**config.mk**
```make
export PLATFORM = asap7
export DESIGN_NAME = combat_resolver_flat
export DESIGN_NICKNAME = d
export VERILOG_FILES = /design/src/rtl/combat_resolver_if.sv /design/src/rtl/combat_resolver.sv /design/src/flat_wrapper.sv
export SDC_FILE = /design/constraint.sdc
export NUM_CORES = 1
export LEC_CHECK = 0
export BUFFER_PORTS_ARGS = -buffer_cell BUFx4_ASAP7_75t_R
export CELL_PAD_IN_SITES_DETAIL_PLACEMENT = 1
export CELL_PAD_IN_SITES_GLOBAL_PLACEMENT = 2
export CORE_MARGIN = 1.5
export CORE_UTILIZATION = 41
export CORNER = BC
export CTS_CLUSTER_SIZE = 25
export DETAILED_ROUTE_END_ITERATION = 12
export PLACE_DENSITY_LB_ADDON = 0.05
export SYNTH_ARGS = -nofsm -noshare
export SYNTH_HDL_FRONTEND = slang
export SYNTH_SLANG_ARGS = --single-unit
```
**constraint.sdc**
```tcl
# times in ps, capacitances in fF
create_clock -name frame_clk -period 1130 [get_ports frame_clk]
set_clock_uncertainty 5 [all_clocks]
set_input_delay 56.5 -clock frame_clk [delete_from_list [all_inputs] [get_ports frame_clk]]
set_output_delay 56.5 -clock frame_clk [all_outputs]
set_load 1 [all_outputs]
```
**src/rtl/combat_resolver_if.sv**
```systemverilog
// ---------------------------------------------------------------------------
// combat_resolver_if
// Bundles the per-frame signals exchanged between the fighter movement
// blocks, the HUD/sprite logic and the combat resolver.
//
// Signals (direction as seen by the resolver, i.e. the slave modport):
//   startscreen             in   round-start / idle, reloads health
//   p1_punch/kick/block     in   fighter 1 (right side) action flags
//   p2_punch/kick/block     in   fighter 2 (left side) action flags
//   p1_x, p1_y, p2_x, p2_y  in   fighter centre positions, unsigned 10 bit
//   p1_health, p2_health    out  current health, 8 bit
//   deathR, deathL          out  fighter 1 / fighter 2 health is zero
//   p1_hit, p2_hit          out  one-frame pulse when that fighter is damaged
//   p1_phase, p2_phase      out  attack phase 0 IDLE 1 WINDUP 2 ACTIVE 3 RECOVER
// ---------------------------------------------------------------------------
interface combat_resolver_if;
  logic       startscreen;
  logic       p1_punch, p1_kick, p1_block;
  logic       p2_punch, p2_kick, p2_block;
  logic [9:0] p1_x, p1_y, p2_x, p2_y;
  logic [7:0] p1_health, p2_health;
  logic       deathR, deathL;
  logic       p1_hit, p2_hit;
  logic [1:0] p1_phase, p2_phase;

  // The side that produces fighter actions and consumes the results.
  modport master (
    output startscreen,
    output p1_punch, p1_kick, p1_block,
    output p2_punch, p2_kick, p2_block,
    output p1_x, p1_y, p2_x, p2_y,
    input  p1_health, p2_health,
    input  deathR, deathL,
    input  p1_hit, p2_hit,
    input  p1_phase, p2_phase
  );

  // The resolver itself.
  modport slave (
    input  startscreen,
    input  p1_punch, p1_kick, p1_block,
    input  p2_punch, p2_kick, p2_block,
    input  p1_x, p1_y, p2_x, p2_y,
    output p1_health, p2_health,
    output deathR, deathL,
    output p1_hit, p2_hit,
    output p1_phase, p2_phase
  );
endinterface

```
**src/rtl/combat_resolver.sv**
```systemverilog
// ---------------------------------------------------------------------------
// combat_resolver
// Per-frame combat stage. Each fighter owns an attack sequencer
// (IDLE -> WINDUP -> ACTIVE -> RECOVER -> IDLE). During ACTIVE frames the
// attack is tested for reach and height against the opponent; the first
// connecting frame applies damage (reduced when the defender blocks) to a
// saturating health counter. Zero health raises deathR / deathL, which
// freezes both sequencers until the next round start.
//
// Ports:
//   frame_clk   in   frame clock, all state changes on its rising edge
//   Reset_n     in   asynchronous active-low reset
//   bus_io      slave modport of combat_resolver_if (actions, positions,
//                    health, deaths, hit pulses, phase codes)
// ---------------------------------------------------------------------------
module combat_resolver #(
  parameter int HP_MAX      = 100,
  parameter int PUNCH_DMG   = 5,
  parameter int KICK_DMG    = 8,
  parameter int PUNCH_REACH = 110,
  parameter int KICK_REACH  = 130,
  parameter int Y_TOL       = 60,
  parameter int WINDUP      = 2,
  parameter int ACTIVE      = 3,
  parameter int RECOVER     = 6
) (
  input logic              frame_clk,
  input logic              Reset_n,
  combat_resolver_if.slave bus_io
);

  typedef enum logic [1:0] {
    PH_IDLE    = 2'd0,
    PH_WINDUP  = 2'd1,
    PH_ACTIVE  = 2'd2,
    PH_RECOVER = 2'd3
  } phase_e;

  localparam logic [7:0]  HP_INIT      = 8'(HP_MAX);
  localparam logic [7:0]  PUNCH_FULL   = 8'(PUNCH_DMG);
  localparam logic [7:0]  KICK_FULL    = 8'(KICK_DMG);
  localparam logic [10:0] PUNCH_RCH    = 11'(PUNCH_REACH);
  localparam logic [10:0] KICK_RCH     = 11'(KICK_REACH);
  localparam logic [10:0] Y_LIM        = 11'(Y_TOL);
  localparam logic [3:0]  WINDUP_LAST  = 4'(WINDUP - 1);
  localparam logic [3:0]  ACTIVE_LAST  = 4'(ACTIVE - 1);
  localparam logic [3:0]  RECOVER_LAST = 4'(RECOVER - 1);

  // Index 0 is fighter 1, index 1 is fighter 2.
  logic [1:0]  punchIn, kickIn, blockIn;
  logic [1:0]  connects;
  logic [1:0]  attackKick;
  logic [3:0]  phaseBits;
  logic [10:0] diffX, diffY, dx, dy;
  logic        inRangeY;
  logic        anyDeath;

  logic [7:0]  p1Health_q, p2Health_q;
  logic [7:0]  p1Health_d, p2Health_d;
  logic [7:0]  dmgP1Raw, dmgP2Raw, dmgP1, dmgP2;
  logic        p1Hit_q, p2Hit_q;
  logic        deathR_q, deathL_q;

  assign punchIn = {bus_io.p2_punch, bus_io.p1_punch};
  assign kickIn  = {bus_io.p2_kick,  bus_io.p1_kick};
  assign blockIn = {bus_io.p2_block, bus_io.p1_block};

  // Distances are formed in 11 bits so the subtraction of two 10-bit
  // positions cannot wrap; the sign bit then selects the magnitude.
  assign diffX    = {1'b0, bus_io.p1_x} - {1'b0, bus_io.p2_x};
  assign diffY    = {1'b0, bus_io.p1_y} - {1'b0, bus_io.p2_y};
  assign dx       = diffX[10] ? (~diffX + 11'd1) : diffX;
  assign dy       = diffY[10] ? (~diffY + 11'd1) : diffY;
  assign inRangeY = (dy <= Y_LIM);

  assign anyDeath = deathR_q | deathL_q;

  // One attack sequencer per fighter. Each holds its own latched attack
  // type, the landed flag that limits an attack to a single hit, and the
  // previous-frame button values used for rising-edge detection.
  for (genvar g = 0; g < 2; g++) begin : g_fighter
    phase_e      state_q;
    logic [3:0]  cnt_q;
    logic        kick_q, landed_q;
    logic        prevPunch_q, prevKick_q;
    logic        punchEdge, kickEdge;
    logic [10:0] reach;

    assign punchEdge     = punchIn[g] & ~prevPunch_q;
    assign kickEdge      = kickIn[g] & ~prevKick_q;
    assign reach         = kick_q ? KICK_RCH : PUNCH_RCH;
    assign connects[g]   = (state_q == PH_ACTIVE) && !landed_q &&
                           inRangeY && (dx <= reach);
    assign attackKick[g] = kick_q;
    assign phaseBits[2*g +: 2] = state_q;

    // The phase register is itself the phase output, so the HUD sees a
    // registered code. Each non-idle phase loads its length minus one and
    // counts down to zero before moving on. Button edges are only acted on
    // in IDLE; a kick edge wins over a punch edge in the same frame. A death
    // on either side parks the sequencer in IDLE, and round start clears
    // everything including the edge history.
    always_ff @(posedge frame_clk or negedge Reset_n) begin
      if (!Reset_n) begin
        state_q     <= PH_IDLE;
        cnt_q       <= 4'd0;
        kick_q      <= 1'b0;
        landed_q    <= 1'b0;
        prevPunch_q <= 1'b0;
        prevKick_q  <= 1'b0;
      end else if (bus_io.startscreen) begin
        state_q     <= PH_IDLE;
        cnt_q       <= 4'd0;
        kick_q      <= 1'b0;
        landed_q    <= 1'b0;
        prevPunch_q <= 1'b0;
        prevKick_q  <= 1'b0;
      end else begin
        prevPunch_q <= punchIn[g];
        prevKick_q  <= kickIn[g];
        if (anyDeath) begin
          state_q  <= PH_IDLE;
          cnt_q    <= 4'd0;
          landed_q <= 1'b0;
        end else begin
          case (state_q)
            PH_IDLE: begin
              if (punchEdge || kickEdge) begin
                state_q  <= PH_WINDUP;
                cnt_q    <= WINDUP_LAST;
                kick_q   <= kickEdge;
                landed_q <= 1'b0;
              end
            end
            PH_WINDUP: begin
              if (cnt_q == 4'd0) begin
                state_q <= PH_ACTIVE;
                cnt_q   <= ACTIVE_LAST;
              end else begin
                cnt_q <= cnt_q - 4'd1;
              end
            end
            PH_ACTIVE: begin
              if (connects[g]) begin
                landed_q <= 1'b1;
              end
              if (cnt_q == 4'd0) begin
                state_q <= PH_RECOVER;
                cnt_q   <= RECOVER_LAST;
              end else begin
                cnt_q <= cnt_q - 4'd1;
              end
            end
            PH_RECOVER: begin
              if (cnt_q == 4'd0) begin
                state_q <= PH_IDLE;
              end else begin
                cnt_q <= cnt_q - 4'd1;
              end
            end
            default: begin
              state_q <= PH_IDLE;
              cnt_q   <= 4'd0;
            end
          endcase
        end
      end
    end
  end

  // Damage each fighter would take this frame: the attacker's latched type
  // picks the base value, and the defender's block flag in the same frame
  // cuts it to a quarter.
  assign dmgP1Raw = attackKick[1] ? KICK_FULL : PUNCH_FULL;
  assign dmgP2Raw = attackKick[0] ? KICK_FULL : PUNCH_FULL;
  assign dmgP1    = blockIn[0] ? (dmgP1Raw >> 2) : dmgP1Raw;
  assign dmgP2    = blockIn[1] ? (dmgP2Raw >> 2) : dmgP2Raw;

  // Next health values. Subtraction saturates at zero so a low health can
  // never wrap back up. Each side is updated on its own, so a trade in the
  // same frame damages both fighters.
  always_comb begin
    p1Health_d = p1Health_q;
    p2Health_d = p2Health_q;
    if (connects[1]) begin
      p1Health_d = (p1Health_q > dmgP1) ? (p1Health_q - dmgP1) : 8'd0;
    end
    if (connects[0]) begin
      p2Health_d = (p2Health_q > dmgP2) ? (p2Health_q - dmgP2) : 8'd0;
    end
  end

  // Health, hit pulses and death flags. Deaths are taken from the next
  // health value so they appear in the same frame as the killing blow.
  // Once anyone is dead, health is frozen and no further hits are reported
  // until round start reloads everything.
  always_ff @(posedge frame_clk or negedge Reset_n) begin
    if (!Reset_n) begin
      p1Health_q <= HP_INIT;
      p2Health_q <= HP_INIT;
      p1Hit_q    <= 1'b0;
      p2Hit_q    <= 1'b0;
      deathR_q   <= 1'b0;
      deathL_q   <= 1'b0;
    end else if (bus_io.startscreen) begin
      p1Health_q <= HP_INIT;
      p2Health_q <= HP_INIT;
      p1Hit_q    <= 1'b0;
      p2Hit_q    <= 1'b0;
      deathR_q   <= 1'b0;
      deathL_q   <= 1'b0;
    end else if (anyDeath) begin
      p1Hit_q <= 1'b0;
      p2Hit_q <= 1'b0;
    end else begin
      p1Health_q <= p1Health_d;
      p2Health_q <= p2Health_d;
      p1Hit_q    <= connects[1];
      p2Hit_q    <= connects[0];
      deathR_q   <= (p1Health_d == 8'd0);
      deathL_q   <= (p2Health_d == 8'd0);
    end
  end

  assign bus_io.p1_health = p1Health_q;
  assign bus_io.p2_health = p2Health_q;
  assign bus_io.p1_hit    = p1Hit_q;
  assign bus_io.p2_hit    = p2Hit_q;
  assign bus_io.deathR    = deathR_q;
  assign bus_io.deathL    = deathL_q;
  assign bus_io.p1_phase  = phaseBits[1:0];
  assign bus_io.p2_phase  = phaseBits[3:2];

endmodule

```
**src/flat_wrapper.sv**
```systemverilog
// flat-port wrapper written by rule: the top's interface ports become plain ports
module combat_resolver_flat 
#(
  parameter int HP_MAX      = 100,
  parameter int PUNCH_DMG   = 5,
  parameter int KICK_DMG    = 8,
  parameter int PUNCH_REACH = 110,
  parameter int KICK_REACH  = 130,
  parameter int Y_TOL       = 60,
  parameter int WINDUP      = 2,
  parameter int ACTIVE      = 3,
  parameter int RECOVER     = 6
)
  (frame_clk, Reset_n, bus_io_startscreen, bus_io_p1_punch, bus_io_p1_kick, bus_io_p1_block, bus_io_p2_punch, bus_io_p2_kick, bus_io_p2_block, bus_io_p1_x, bus_io_p1_y, bus_io_p2_x, bus_io_p2_y, bus_io_p1_health, bus_io_p2_health, bus_io_deathR, bus_io_deathL, bus_io_p1_hit, bus_io_p2_hit, bus_io_p1_phase, bus_io_p2_phase);
  combat_resolver_if bus_io_i ();
  input logic frame_clk;
  input logic Reset_n;
  input wire logic [$bits(bus_io_i.startscreen)-1:0] bus_io_startscreen;
  input wire logic [$bits(bus_io_i.p1_punch)-1:0] bus_io_p1_punch;
  input wire logic [$bits(bus_io_i.p1_kick)-1:0] bus_io_p1_kick;
  input wire logic [$bits(bus_io_i.p1_block)-1:0] bus_io_p1_block;
  input wire logic [$bits(bus_io_i.p2_punch)-1:0] bus_io_p2_punch;
  input wire logic [$bits(bus_io_i.p2_kick)-1:0] bus_io_p2_kick;
  input wire logic [$bits(bus_io_i.p2_block)-1:0] bus_io_p2_block;
  input wire logic [$bits(bus_io_i.p1_x)-1:0] bus_io_p1_x;
  input wire logic [$bits(bus_io_i.p1_y)-1:0] bus_io_p1_y;
  input wire logic [$bits(bus_io_i.p2_x)-1:0] bus_io_p2_x;
  input wire logic [$bits(bus_io_i.p2_y)-1:0] bus_io_p2_y;
  output wire logic [$bits(bus_io_i.p1_health)-1:0] bus_io_p1_health;
  output wire logic [$bits(bus_io_i.p2_health)-1:0] bus_io_p2_health;
  output wire logic [$bits(bus_io_i.deathR)-1:0] bus_io_deathR;
  output wire logic [$bits(bus_io_i.deathL)-1:0] bus_io_deathL;
  output wire logic [$bits(bus_io_i.p1_hit)-1:0] bus_io_p1_hit;
  output wire logic [$bits(bus_io_i.p2_hit)-1:0] bus_io_p2_hit;
  output wire logic [$bits(bus_io_i.p1_phase)-1:0] bus_io_p1_phase;
  output wire logic [$bits(bus_io_i.p2_phase)-1:0] bus_io_p2_phase;
  assign bus_io_i.startscreen = bus_io_startscreen;
  assign bus_io_i.p1_punch = bus_io_p1_punch;
  assign bus_io_i.p1_kick = bus_io_p1_kick;
  assign bus_io_i.p1_block = bus_io_p1_block;
  assign bus_io_i.p2_punch = bus_io_p2_punch;
  assign bus_io_i.p2_kick = bus_io_p2_kick;
  assign bus_io_i.p2_block = bus_io_p2_block;
  assign bus_io_i.p1_x = bus_io_p1_x;
  assign bus_io_i.p1_y = bus_io_p1_y;
  assign bus_io_i.p2_x = bus_io_p2_x;
  assign bus_io_i.p2_y = bus_io_p2_y;
  assign bus_io_p1_health = bus_io_i.p1_health;
  assign bus_io_p2_health = bus_io_i.p2_health;
  assign bus_io_deathR = bus_io_i.deathR;
  assign bus_io_deathL = bus_io_i.deathL;
  assign bus_io_p1_hit = bus_io_i.p1_hit;
  assign bus_io_p2_hit = bus_io_i.p2_hit;
  assign bus_io_p1_phase = bus_io_i.p1_phase;
  assign bus_io_p2_phase = bus_io_i.p2_phase;
  combat_resolver #(.HP_MAX(HP_MAX), .PUNCH_DMG(PUNCH_DMG), .KICK_DMG(KICK_DMG), .PUNCH_REACH(PUNCH_REACH), .KICK_REACH(KICK_REACH), .Y_TOL(Y_TOL), .WINDUP(WINDUP), .ACTIVE(ACTIVE), .RECOVER(RECOVER)) u_core (.frame_clk(frame_clk), .Reset_n(Reset_n), .bus_io(bus_io_i));
endmodule
```
# Word-level counts from Yosys, hierarchy flattened
# Cells that the tools add are included.
# classes
n_addsub	8
order_cmp	5
n_eq_ne	19
n_mux	74
bitwise_logic	11
n_reduce_logical	30
# ops
cell	n
8-bit two-way mux	12
4-bit two-way mux	14
4-bit by 2-bit inequality test with 1-bit output, second input constant	8
4-bit case mux with 4 select lines	2
1-bit two-way mux	28
2-bit two-way mux	12
11-bit by 1-bit adder with 11-bit output, second input constant	2
11-bit less-or-equal comparator	2
11-bit two-way mux	2
11-bit inverter	2
10-bit by 10-bit subtractor with 11-bit output	2
8-bit greater-than comparator	2
8-bit zero test	2
4-bit by 3-bit inequality test with 1-bit output, second input constant	4
2-bit case mux with 4 select lines	2
8-bit subtractor	2
3-bit AND reduction	4
11-bit by 6-bit less-or-equal comparator with 1-bit output, second input constant	1
2-bit equality test, second input constant	4
4-bit zero test	2
4-bit AND reduction	2
2-bit nonzero test	4
4-bit nonzero test	2
4-bit by 1-bit subtractor with 4-bit output, second input constant	2
11 further kinds	28
# word_totals
register_bits	40
inputBits	49
out_inout_bits	24
word_cells	165

# Depth between registers and ports, before layout
# Gate-level depths: netlist (run 1).
# depth
depth_word	11
mapped_depth	18
ltp_nobuf	16

# Least setup slack after synthesis (run 1)
# OpenSTA, ideal clock, no wires.
# synth_timing
path_kind	input -> register
start	input bus_io_p1_x[0]
end	register u_core.deathL_q (netlist: u_core.bus_io.deathL)
setup_time_ps	14.6
arrival_time_ps	407.7
t_required_ps	1110.4
slack_ps	702.7
stages	17
n_path_buf	1
cell_sequence	INVx1 AND2x2 FAx1 AND2x2 AO221x1 AO221x2 AND2x2 XNOR2x1 AND2x4 AO211x2 AO222x2 OR5x1 BUFx6f AOI21x1 OA21x2 AND4x1 AO21x2
# synth_via
elab_chain_len	10
# synth_rtl
item	line_no	text
start: declaration	flat_wrapper.sv:25	input wire logic [$bits(bus_io_i.p1_x)-1:0] bus_io_p1_x;
10-bit by 10-bit subtractor with 11-bit output (*)	combat_resolver.sv:70	assign diffX = {1'b0, bus_io.p1_x} - {1'b0, bus_io.p2_x};
11-bit inverter	combat_resolver.sv:72	assign dx = diffX[10] ? (~diffX + 11'd1) : diffX;
11-bit by 1-bit adder with 11-bit output	combat_resolver.sv:72	
11-bit two-way mux (*)	combat_resolver.sv:72	
11-bit less-or-equal comparator (*)	combat_resolver.sv:93	inRangeY && (dx <= reach);
1-bit logical AND (*)	combat_resolver.sv:93	
8-bit two-way mux (*)	combat_resolver.sv:188	if (connects[0]) begin
8-bit zero test (*)	combat_resolver.sv:221	deathL_q <= (p2Health_d == 8'd0);
1-bit two-way mux (*)	combat_resolver.sv:212	end else if (anyDeath) begin
1-bit two-way mux (*)	combat_resolver.sv:205	end else if (bus_io.startscreen) begin
end signal: assignment	combat_resolver.sv:221	
end: declaration	combat_resolver.sv:62	logic deathR_q, deathL_q;
# Every way passes the cells marked *; elsewhere a longest branch is shown, timed or not. The select of a mux whose other input is x is not followed.
# A chain may end at the register's enable or synchronous reset.

# Final worst setup path (run 1)
# Ends and elaborated chain as after synthesis.

==> flow_summary.yaml, run 1 <==
place:
  pre_cts_setup_slack_ps: 638
  place.port_buffers: 72
  dpl.hpwl_mm: 1.17
  placed_cells_incl_taps: 714
  globalplace.congestion: 0.553
clock_network:
  postCtsSetupBuffers: 0
  clk_slew_on_worst_s_h_paths_ps: 18
  htreeDepth: 2
  cts_num_sinks: 40
  clock-root-buffer: "BUFx4_ASAP7_75t_R"
  cts.path.max_buffers: 2
  cts_inserted_buffers: 5
  tritoncts: "done"
  post_cts_resized: 0
  cts_hold_buf: 0
  clkLatencyLatePin_ps: 42
setup_path:
  timing.reg2reg.worst_path_depth: 14
  arrival_ps: 481
  setup.worst_path.end_class: "register"
  path_class: "input pin to register"
  regToRegSetupSlack_ps: 724
  r2r-end: "u_core.bus_io.deathL"
  worstPathRequired_ps: 1164
  crit_fanout: 13
  critPathLaunchType: "input pin"
  worst_r2r_startpoint: "u_core.g_fighter[0].kick_q"
status:
  run_status: "completed"
detailed_routing:
  detail_route.vias_per_cell: 6.94
  violation_count_after_the_first_detailed_route_iteration: 128
  wirelength_mm: 1.40
  routedLengthm2_um: 528
  routed-via-count: 5008
  first_pass_iters: 4
  antenna_left: 0
  m4WireLength_um: 68
  wire_per_inst_um: 1.94
  drc_errors: 0
  detailroute.wirelength.m3_um: 753
finish:
  antenna_cells: 0
  syn2layout_area_growth_pct: 17.1
  finalNetCount: 685
  area.sequential_um2: 15.2
  nFillCells: 1104
  post_route_cells_drive_above_1_share: 0.410
  area_of_the_multi_input_gates_um2: 46.5
  post-route-util: 0.493
  fin_cells: 722
logic_synthesis:
  syn-mean-instance-area_um2: 0.127
  yosys.cell_count.top_type: "INVx1_ASAP7_75t_R"
  yosys_warnings: 1
  postSynth.topFlopCell: "DFFASRHQNx1_ASAP7_75t_R"
  ys_async_sr_fraction: 1.00
  synth_top_cells_by_area: "DFFASRHQNx1_ASAP7_75t_R 23%, XNOR2x2_ASAP7_75t_R 7.2%, AND2x2_ASAP7_75t_R 5.0%"
  synth_sequential_area_ratio: 0.228
  mappedNetlistArea_um2: 66.4
  synthDominantCellAreaShare: 0.228
  synth-seq-cells: 40
  synth.largest_area_cell: "DFFASRHQNx1_ASAP7_75t_R"
  synth_cells: 524
  synth.cells.most_frequent: "72 x INVx1_ASAP7_75t_R, 40 x DFFASRHQNx1_ASAP7_75t_R, 38 x AND2x2_ASAP7_75t_R"
  ys_types: 47
global_routing:
  grt_max_degree: 41
  overall_global_routing_resource_usage: 0.0695
  gr-total-overflow: 0
  first_pass_grt_wire_length_mm: 2.33
  first_global_vias: 4999
power:
  p_leak_nw: 46.6
  pwr_density_cell_nw_per_um2: 3020
  ir_drop_mv: 0.770
floorplanning:
  placement_row_count: 46
  die_x_um: 15.7
  initial_utilization: 0.421
  coreArea_um2: 158
  die_area_um2: 247
  boundaryPins: 73
  fp.dieH_um: 15.7
timing:
  timing.fmax_ghz: 2.23
  fin_ws_ps: 682
  worstMarginPinSlew_ps: 94.3
  report.final.hold_viol_count: 0
  maxSlewViolCount: 0
  period_minus_slack_ps: 448
  relSlewSlack: 0.705
  setup_repair_after_global_routing_missed_its_margin: "no"
  finalSetupViolations: 0
  setup-tns-final_ps: 0
  hold-worst-slack_ps: 16.7
  period_share: 0.396
hold_path:
  min-delay-path-class: "input pin to asynchronous set/reset pin"
run:
  maxCapViolations: 0
==> registers in the layout (all words and copies together), names as in the netlist <==
| signal | count |
|---|---|
| u_core.bus_io.deathL | 1 |
| u_core.g_fighter.prevPunch_q | 2 |
| u_core.g_fighter.cnt_q | 8 |
| u_core.bus_io.p1_phase | 2 |
| u_core.bus_io.p1_health | 8 |
| u_core.bus_io.p1_hit | 1 |
| u_core.g_fighter.landed_q | 2 |
| u_core.bus_io.p2_health | 8 |
| u_core.bus_io.deathR | 1 |
| u_core.bus_io.p2_hit | 1 |
| u_core.g_fighter.prevKick_q | 2 |
| u_core.bus_io.p2_phase | 2 |
| u_core.g_fighter.kick_q | 2 |
==> routing by layer <==
layer | global-route usage | vias to the layer above | part of all wire
M7 | 0 | - | 0
M6 | 0 | 0 | 0
M5 | 0.0189 | 0 | 0.035
M4 | 0.0138 | 47 | 0.049
M3 | 0.158 | 175 | 0.54
M2 | 0.142 | 2802 | 0.38
M1 | - | 1984 | -
==> area by class of cell <==
class / count / area share
Clock buffer: 7 / 0.0105
Clock inverter: 1 / 0.000938
Multi-Input combinational cell: 393 / 0.598
Tap cell: 92 / 0.0345
Inverter: 77 / 0.0444
Sequential cell: 40 / 0.195
Timing Repair Buffer: 72 / 0.0945
Tie cell: 40 / 0.0225
==> cells by family (layout without fill, tap and decap cells) <==
family | count (synthesis) | in the layout | synth area share
XOR/XNOR | 43 | 43 | 0.105
other | 1 | 40 | 0.000659
AND/OR/NAND/NOR | 185 | 185 | 0.262
AO/OA/AOI/OAI | 154 | 154 | 0.304
buffers and inverters | 90 | 157 | 0.0709
flip-flops | 40 | 40 | 0.228
adder cells (fa/ha/maj) | 11 | 11 | 0.0294
==> per-stage QoR <==
step / area [um^2] / total power [W]
final: 77.8 / 0.000235
after global routing: 77.8 / 0.000244
after CTS: 77.8 / 0.000236
after detailed placement: 76.9 / 0.000200
after floorplan: 68.1 / 0.000177
after global placement: 76.9 / 0.000198
==> worst max path at each step <==
stage	startpoint	to	slack [ps]	depth (start not counted)
floorplan	bus_io_p1_x[0]	u_core.bus_io.deathL	703	17
global placement	bus_io_p1_x[0]	u_core.bus_io.deathL	644	17
detailed placement	bus_io_p1_x[0]	u_core.bus_io.deathL	638	17
CTS	bus_io_p1_x[0]	u_core.bus_io.deathL	682	17
global route	bus_io_p1_x[0]	u_core.bus_io.deathL	672	17
finish	bus_io_p1_x[0]	u_core.bus_io.deathL	682	17
==> where the power goes <==
group / switching [W] / internal [W] / leakage, nW
sequential: 0.0000113 / 0.0000467 / 4.30
clock: 0.0000181 / 0.0000182 / 0.701
combinational: 0.0000673 / 0.0000731 / 41.6
==> critical path, cell delays in order <==
cell and delay (ps):
BUFx4_ASAP7_75t_R 18, INVx1_ASAP7_75t_R 10, AND2x2_ASAP7_75t_R 17, FAx1_ASAP7_75t_R 22, AND2x2_ASAP7_75t_R 22, AO221x1_ASAP7_75t_R 23
AO221x2_ASAP7_75t_R 31, AND2x2_ASAP7_75t_R 20, XNOR2x1_ASAP7_75t_R 26, AND2x4_ASAP7_75t_R 21, AO211x2_ASAP7_75t_R 16, AO222x2_ASAP7_75t_R 31
OR5x1_ASAP7_75t_R 66, OR2x2_ASAP7_75t_R 29, OA211x2_ASAP7_75t_R 24, OA211x2_ASAP7_75t_R 26, AO21x2_ASAP7_75t_R 17
==> cell usage in the layout, fill, tap and decap left out, drive strengths merged <==
cell and n:
AO21 31, NOR2 25, OA221 2, XNOR2 34, OR4 8, AO22 5, NOR3 4, OA31 9
AO31 6, NAND3 3, AO222 2, OR2 17, AOI211 11, OAI22 2, XOR2 9, OR3 14
OA211 14, DFFASRHQN 40, TIEHI 40, OAI21 7, AOI221 2, AND4 12, AOI21 13, AO221 6
OR5 3, AND3 31, INV 78, BUF 79, OA21 30, MAJ 4, NAND2 28, FA 7
AO32 8, AND2 40, AO211 3, AOI22 3
No activity file was read; power rests on OpenSTA's default activity.
==> inputs of run 2 (changes only) <==
--- a/config.mk
+++ b/config.mk
@@ -5,11 +5,12 @@
 export SDC_FILE = /design/constraint.sdc
 export NUM_CORES = 1
 export LEC_CHECK = 0
+export ABC_AREA = 1
 export BUFFER_PORTS_ARGS = -buffer_cell BUFx4_ASAP7_75t_R
 export CELL_PAD_IN_SITES_DETAIL_PLACEMENT = 1
 export CELL_PAD_IN_SITES_GLOBAL_PLACEMENT = 2
 export CORE_MARGIN = 1.5
-export CORE_UTILIZATION = 41
+export CORE_UTILIZATION = 38
 export CORNER = BC
 export CTS_CLUSTER_SIZE = 25
 export DETAILED_ROUTE_END_ITERATION = 12
==> constraint.sdc (replaced) <==
# times in ps, capacitances in fF
create_clock -name frame_clk -period 436 [get_ports frame_clk]
set_clock_uncertainty 5 [all_clocks]
set_input_delay 21.8 -clock frame_clk [delete_from_list [all_inputs] [get_ports frame_clk]]
set_output_delay 21.8 -clock frame_clk [all_outputs]
set_load 1 [all_outputs]
==> run 2 against run 1 <==
Sequential power rose to 2.6 times the previous value. Combinational power rose to 3.2 times the previous value. Sequential share of layout area fell by 1.8 points. Critical path depth fell by 3. Hold slack got worse by 13 ps. Global-route usage fell by 0.36 points. Register-to-register slack got worse by 650 ps. Routed wire length rose by 6.4%. Non-clock buffer count rose by 12. Largest power group unchanged. Via count rose by 5.3%. Critical endpoint is now u_core.bus_io.deathR.
==> flow_summary.yaml, run 2 <==
status:
  run_status: "completed"
clock_network:
  cts_hold_buf: 9
  tritoncts: "done"
  clkLatencyLatePin_ps: 43
  cts_num_sinks: 40
  htreeDepth: 2
  cts_inserted_buffers: 5
  postCtsSetupBuffers: 0
  clock-root-buffer: "BUFx4_ASAP7_75t_R"
  clk_slew_on_worst_s_h_paths_ps: 20
  post_cts_resized: 0
  cts.path.max_buffers: 2
floorplanning:
  placement_row_count: 50
  die_x_um: 16.8
  die_area_um2: 283
  coreArea_um2: 186
  fp.dieH_um: 16.8
  boundaryPins: 73
  initial_utilization: 0.391
finish:
  finalNetCount: 807
  final_cell_mix: "126 x INVx1_ASAP7_75t_R, 77 x BUFx4_ASAP7_75t_R, 69 x NAND2x1_ASAP7_75t_R"
  syn2layout_area_growth_pct: 18.1
  nFillCells: 1327
  finish.instance_area_um2: 85.8
  mostFrequentLayoutCell: "INVx1_ASAP7_75t_R"
  post-route-util: 0.462
  area_of_the_multi_input_gates_um2: 50.7
  post_route_cells_drive_above_1_share: 0.289
  antenna_cells: 0
  area.sequential_um2: 15.2
setup_path:
  timing.reg2reg.worst_path_depth: 14
  crit_fanout: 8
  r2r-end: "u_core.bus_io.deathR"
  worstPathRequired_ps: 461
  path_class: "register to register"
  critPathLaunchType: "register"
  regToRegSetupSlack_ps: 70
  setup.worst_path.end_class: "register"
  worst_r2r_startpoint: "u_core.g_fighter[1].kick_q"
  arrival_ps: 391
detailed_routing:
  antenna_left: 0
  detailroute.wirelength.m3_um: 776
  m4WireLength_um: 79
  routedLengthm2_um: 590
  drc_errors: 0
  wirelength_mm: 1.49
  detail_route.vias_per_cell: 6.19
  violation_count_after_the_first_detailed_route_iteration: 43
  routed-via-count: 5275
  first_pass_iters: 3
  wire_per_inst_um: 1.75
timing:
  maxSlewViolCount: 0
  setup-tns-final_ps: 0
  period_minus_slack_ps: 366
  finalSetupViolations: 0
  timing.fmax_ghz: 2.73
  report.final.hold_viol_count: 0
  worstMarginPinSlew_ps: 74.9
  period_share: 0.839
  setup_repair_after_global_routing_missed_its_margin: "no"
  relSlewSlack: 0.766
global_routing:
  grt_max_degree: 25
  overall_global_routing_resource_usage: 0.0659
  gr-total-overflow: 0
  first_pass_grt_wire_length_mm: 2.54
  first_global_vias: 5472
logic_synthesis:
  syn-mean-instance-area_um2: 0.116
  synth.cells.most_frequent: "126 x INVx1_ASAP7_75t_R, 69 x NAND2x1_ASAP7_75t_R, 66 x NOR2x1_ASAP7_75t_R"
  ys_types: 39
  synth_cells: 628
  synth.largest_area_cell: "DFFASRHQNx1_ASAP7_75t_R"
  synth_sequential_area_ratio: 0.209
  postSynth.topFlopCell: "DFFASRHQNx1_ASAP7_75t_R"
  synthDominantCellAreaShare: 0.209
  yosys_warnings: 1
  synth_top_cells_by_area: "DFFASRHQNx1_ASAP7_75t_R 21%, OAI21x1_ASAP7_75t_R 8.8%, NAND2x1_ASAP7_75t_R 8.3%"
  mappedNetlistArea_um2: 72.7
  ys_async_sr_fraction: 1.00
  yosys.cell_count.top_type: "INVx1_ASAP7_75t_R"
  synth-seq-cells: 40
place:
  dpl.hpwl_mm: 1.30
  globalplace.congestion: 0.564
  place.port_buffers: 72
  placedInstanceArea_um2: 84.2
hold_path:
  worstHoldStart: "bus_io_p2_kick"
  hold_path_depth: 3
  worstHoldEndpoint: "u_core.g_fighter[1].prevKick_q"
  min-delay-path-class: "input pin to register"
power:
  ir_drop_mv: 2.06
  pwr_density_cell_nw_per_um2: 8080
  p_leak_nw: 51.0
run:
  maxCapViolations: 0
## run 2: changes by cell type after synthesis, sizes merged, moves of 15 or more
cell,delta
NOR2,+48
OR2,-15
AOI21,+24
OAI21,+48
NAND2,+46
INV,+58
XOR2,+22
OA21,-23
## run 2: kinds of logic (layout without fill, tap and decap cells)
kind of cell / after synthesis / after routing / synth area share
AO/OA/AOI/OAI: 156 / 156 / 0.243
AND/OR/NAND/NOR: 227 / 227 / 0.315
buffers and inverters: 142 / 227 / 0.0934
adder cells (fa/ha/maj): 11 / 11 / 0.0269
flip-flops: 40 / 40 / 0.209
other: 1 / 40 / 0.000602
XOR/XNOR: 51 / 51 / 0.113
## run 2: routing by layer
| metal | vias to the layer above | GRT usage | part of all wire |
|---|---|---|---|
| M6 | 0 | 0 | 0 |
| M7 | - | 0 | 0 |
| M4 | 36 | 0.0123 | 0.053 |
| M5 | 0 | 0.0160 | 0.029 |
| M2 | 2892 | 0.143 | 0.40 |
| M1 | 2186 | - | - |
| M3 | 161 | 0.145 | 0.52 |
## run 2: metrics by stage
stage | hold WS (ps) | setup slack (ps) | power [W] | instances
6_report | 3.31 | 70.1 | 0.000694 | 852
3_5_place_dp | 32.6 | 31.3 | 0.000602 | 834
4_1_cts | 0.428 | 70.7 | 0.000701 | 851
5_1_grt | 1.58 | 57.6 | 0.000726 | 852
3_3_place_gp | 32.5 | 38.7 | 0.000596 | 834
2_1_floorplan | -8.99 | 78.2 | 0.000533 | 667
## run 2: critical path, cell delays in order (launching register included)
cell and delay [ps]:
DFFASRHQNx1_ASAP7_75t_R 70, INVx1_ASAP7_75t_R 33, NOR2x1_ASAP7_75t_R 18, INVx1_ASAP7_75t_R 13, FAx1_ASAP7_75t_R 19, INVx1_ASAP7_75t_R 13
FAx1_ASAP7_75t_R 30, AO21x1_ASAP7_75t_R 19, AND5x1_ASAP7_75t_R 31, INVx1_ASAP7_75t_R 14, NAND3x1_ASAP7_75t_R 32, NOR2x1_ASAP7_75t_R 20
NOR3x1_ASAP7_75t_R 12, NAND2x1_ASAP7_75t_R 9, OAI21x1_ASAP7_75t_R 9
## run 2: where the power goes
part / total, W / internal, W / switching, W
Combinational: 0.000448 / 0.000201 / 0.000247
Sequential: 0.000150 / 0.000122 / 0.0000275
Clock: 0.0000961 / 0.0000456 / 0.0000505
Total: 0.000694 / 0.000369 / 0.000325
## run 2: area by class of cell
class,instances,share of cell area
clock buffer,6,0.00866
tap,100,0.0340
timing repair buffer,84,0.0961
inverter,135,0.0717
sequential,40,0.177
multi-input combinational,445,0.591
tie,40,0.0204
clock inverter,2,0.00187
## run 2: worst max-delay path by stage
stage,startpoint,depth (start not counted),slack (ps),endpoint
after global placement,bus_io_p1_x[0],21,39,u_core.bus_io.deathR
after detailed placement,bus_io_p1_x[0],21,31,u_core.bus_io.deathR
after floorplan,bus_io_p1_x[0],21,78,u_core.bus_io.deathL
after global routing,u_core.g_fighter[1].kick_q,14,58,u_core.bus_io.deathR
after CTS,u_core.g_fighter[1].kick_q,14,71,u_core.bus_io.deathR
final,u_core.g_fighter[1].kick_q,14,70,u_core.bus_io.deathR
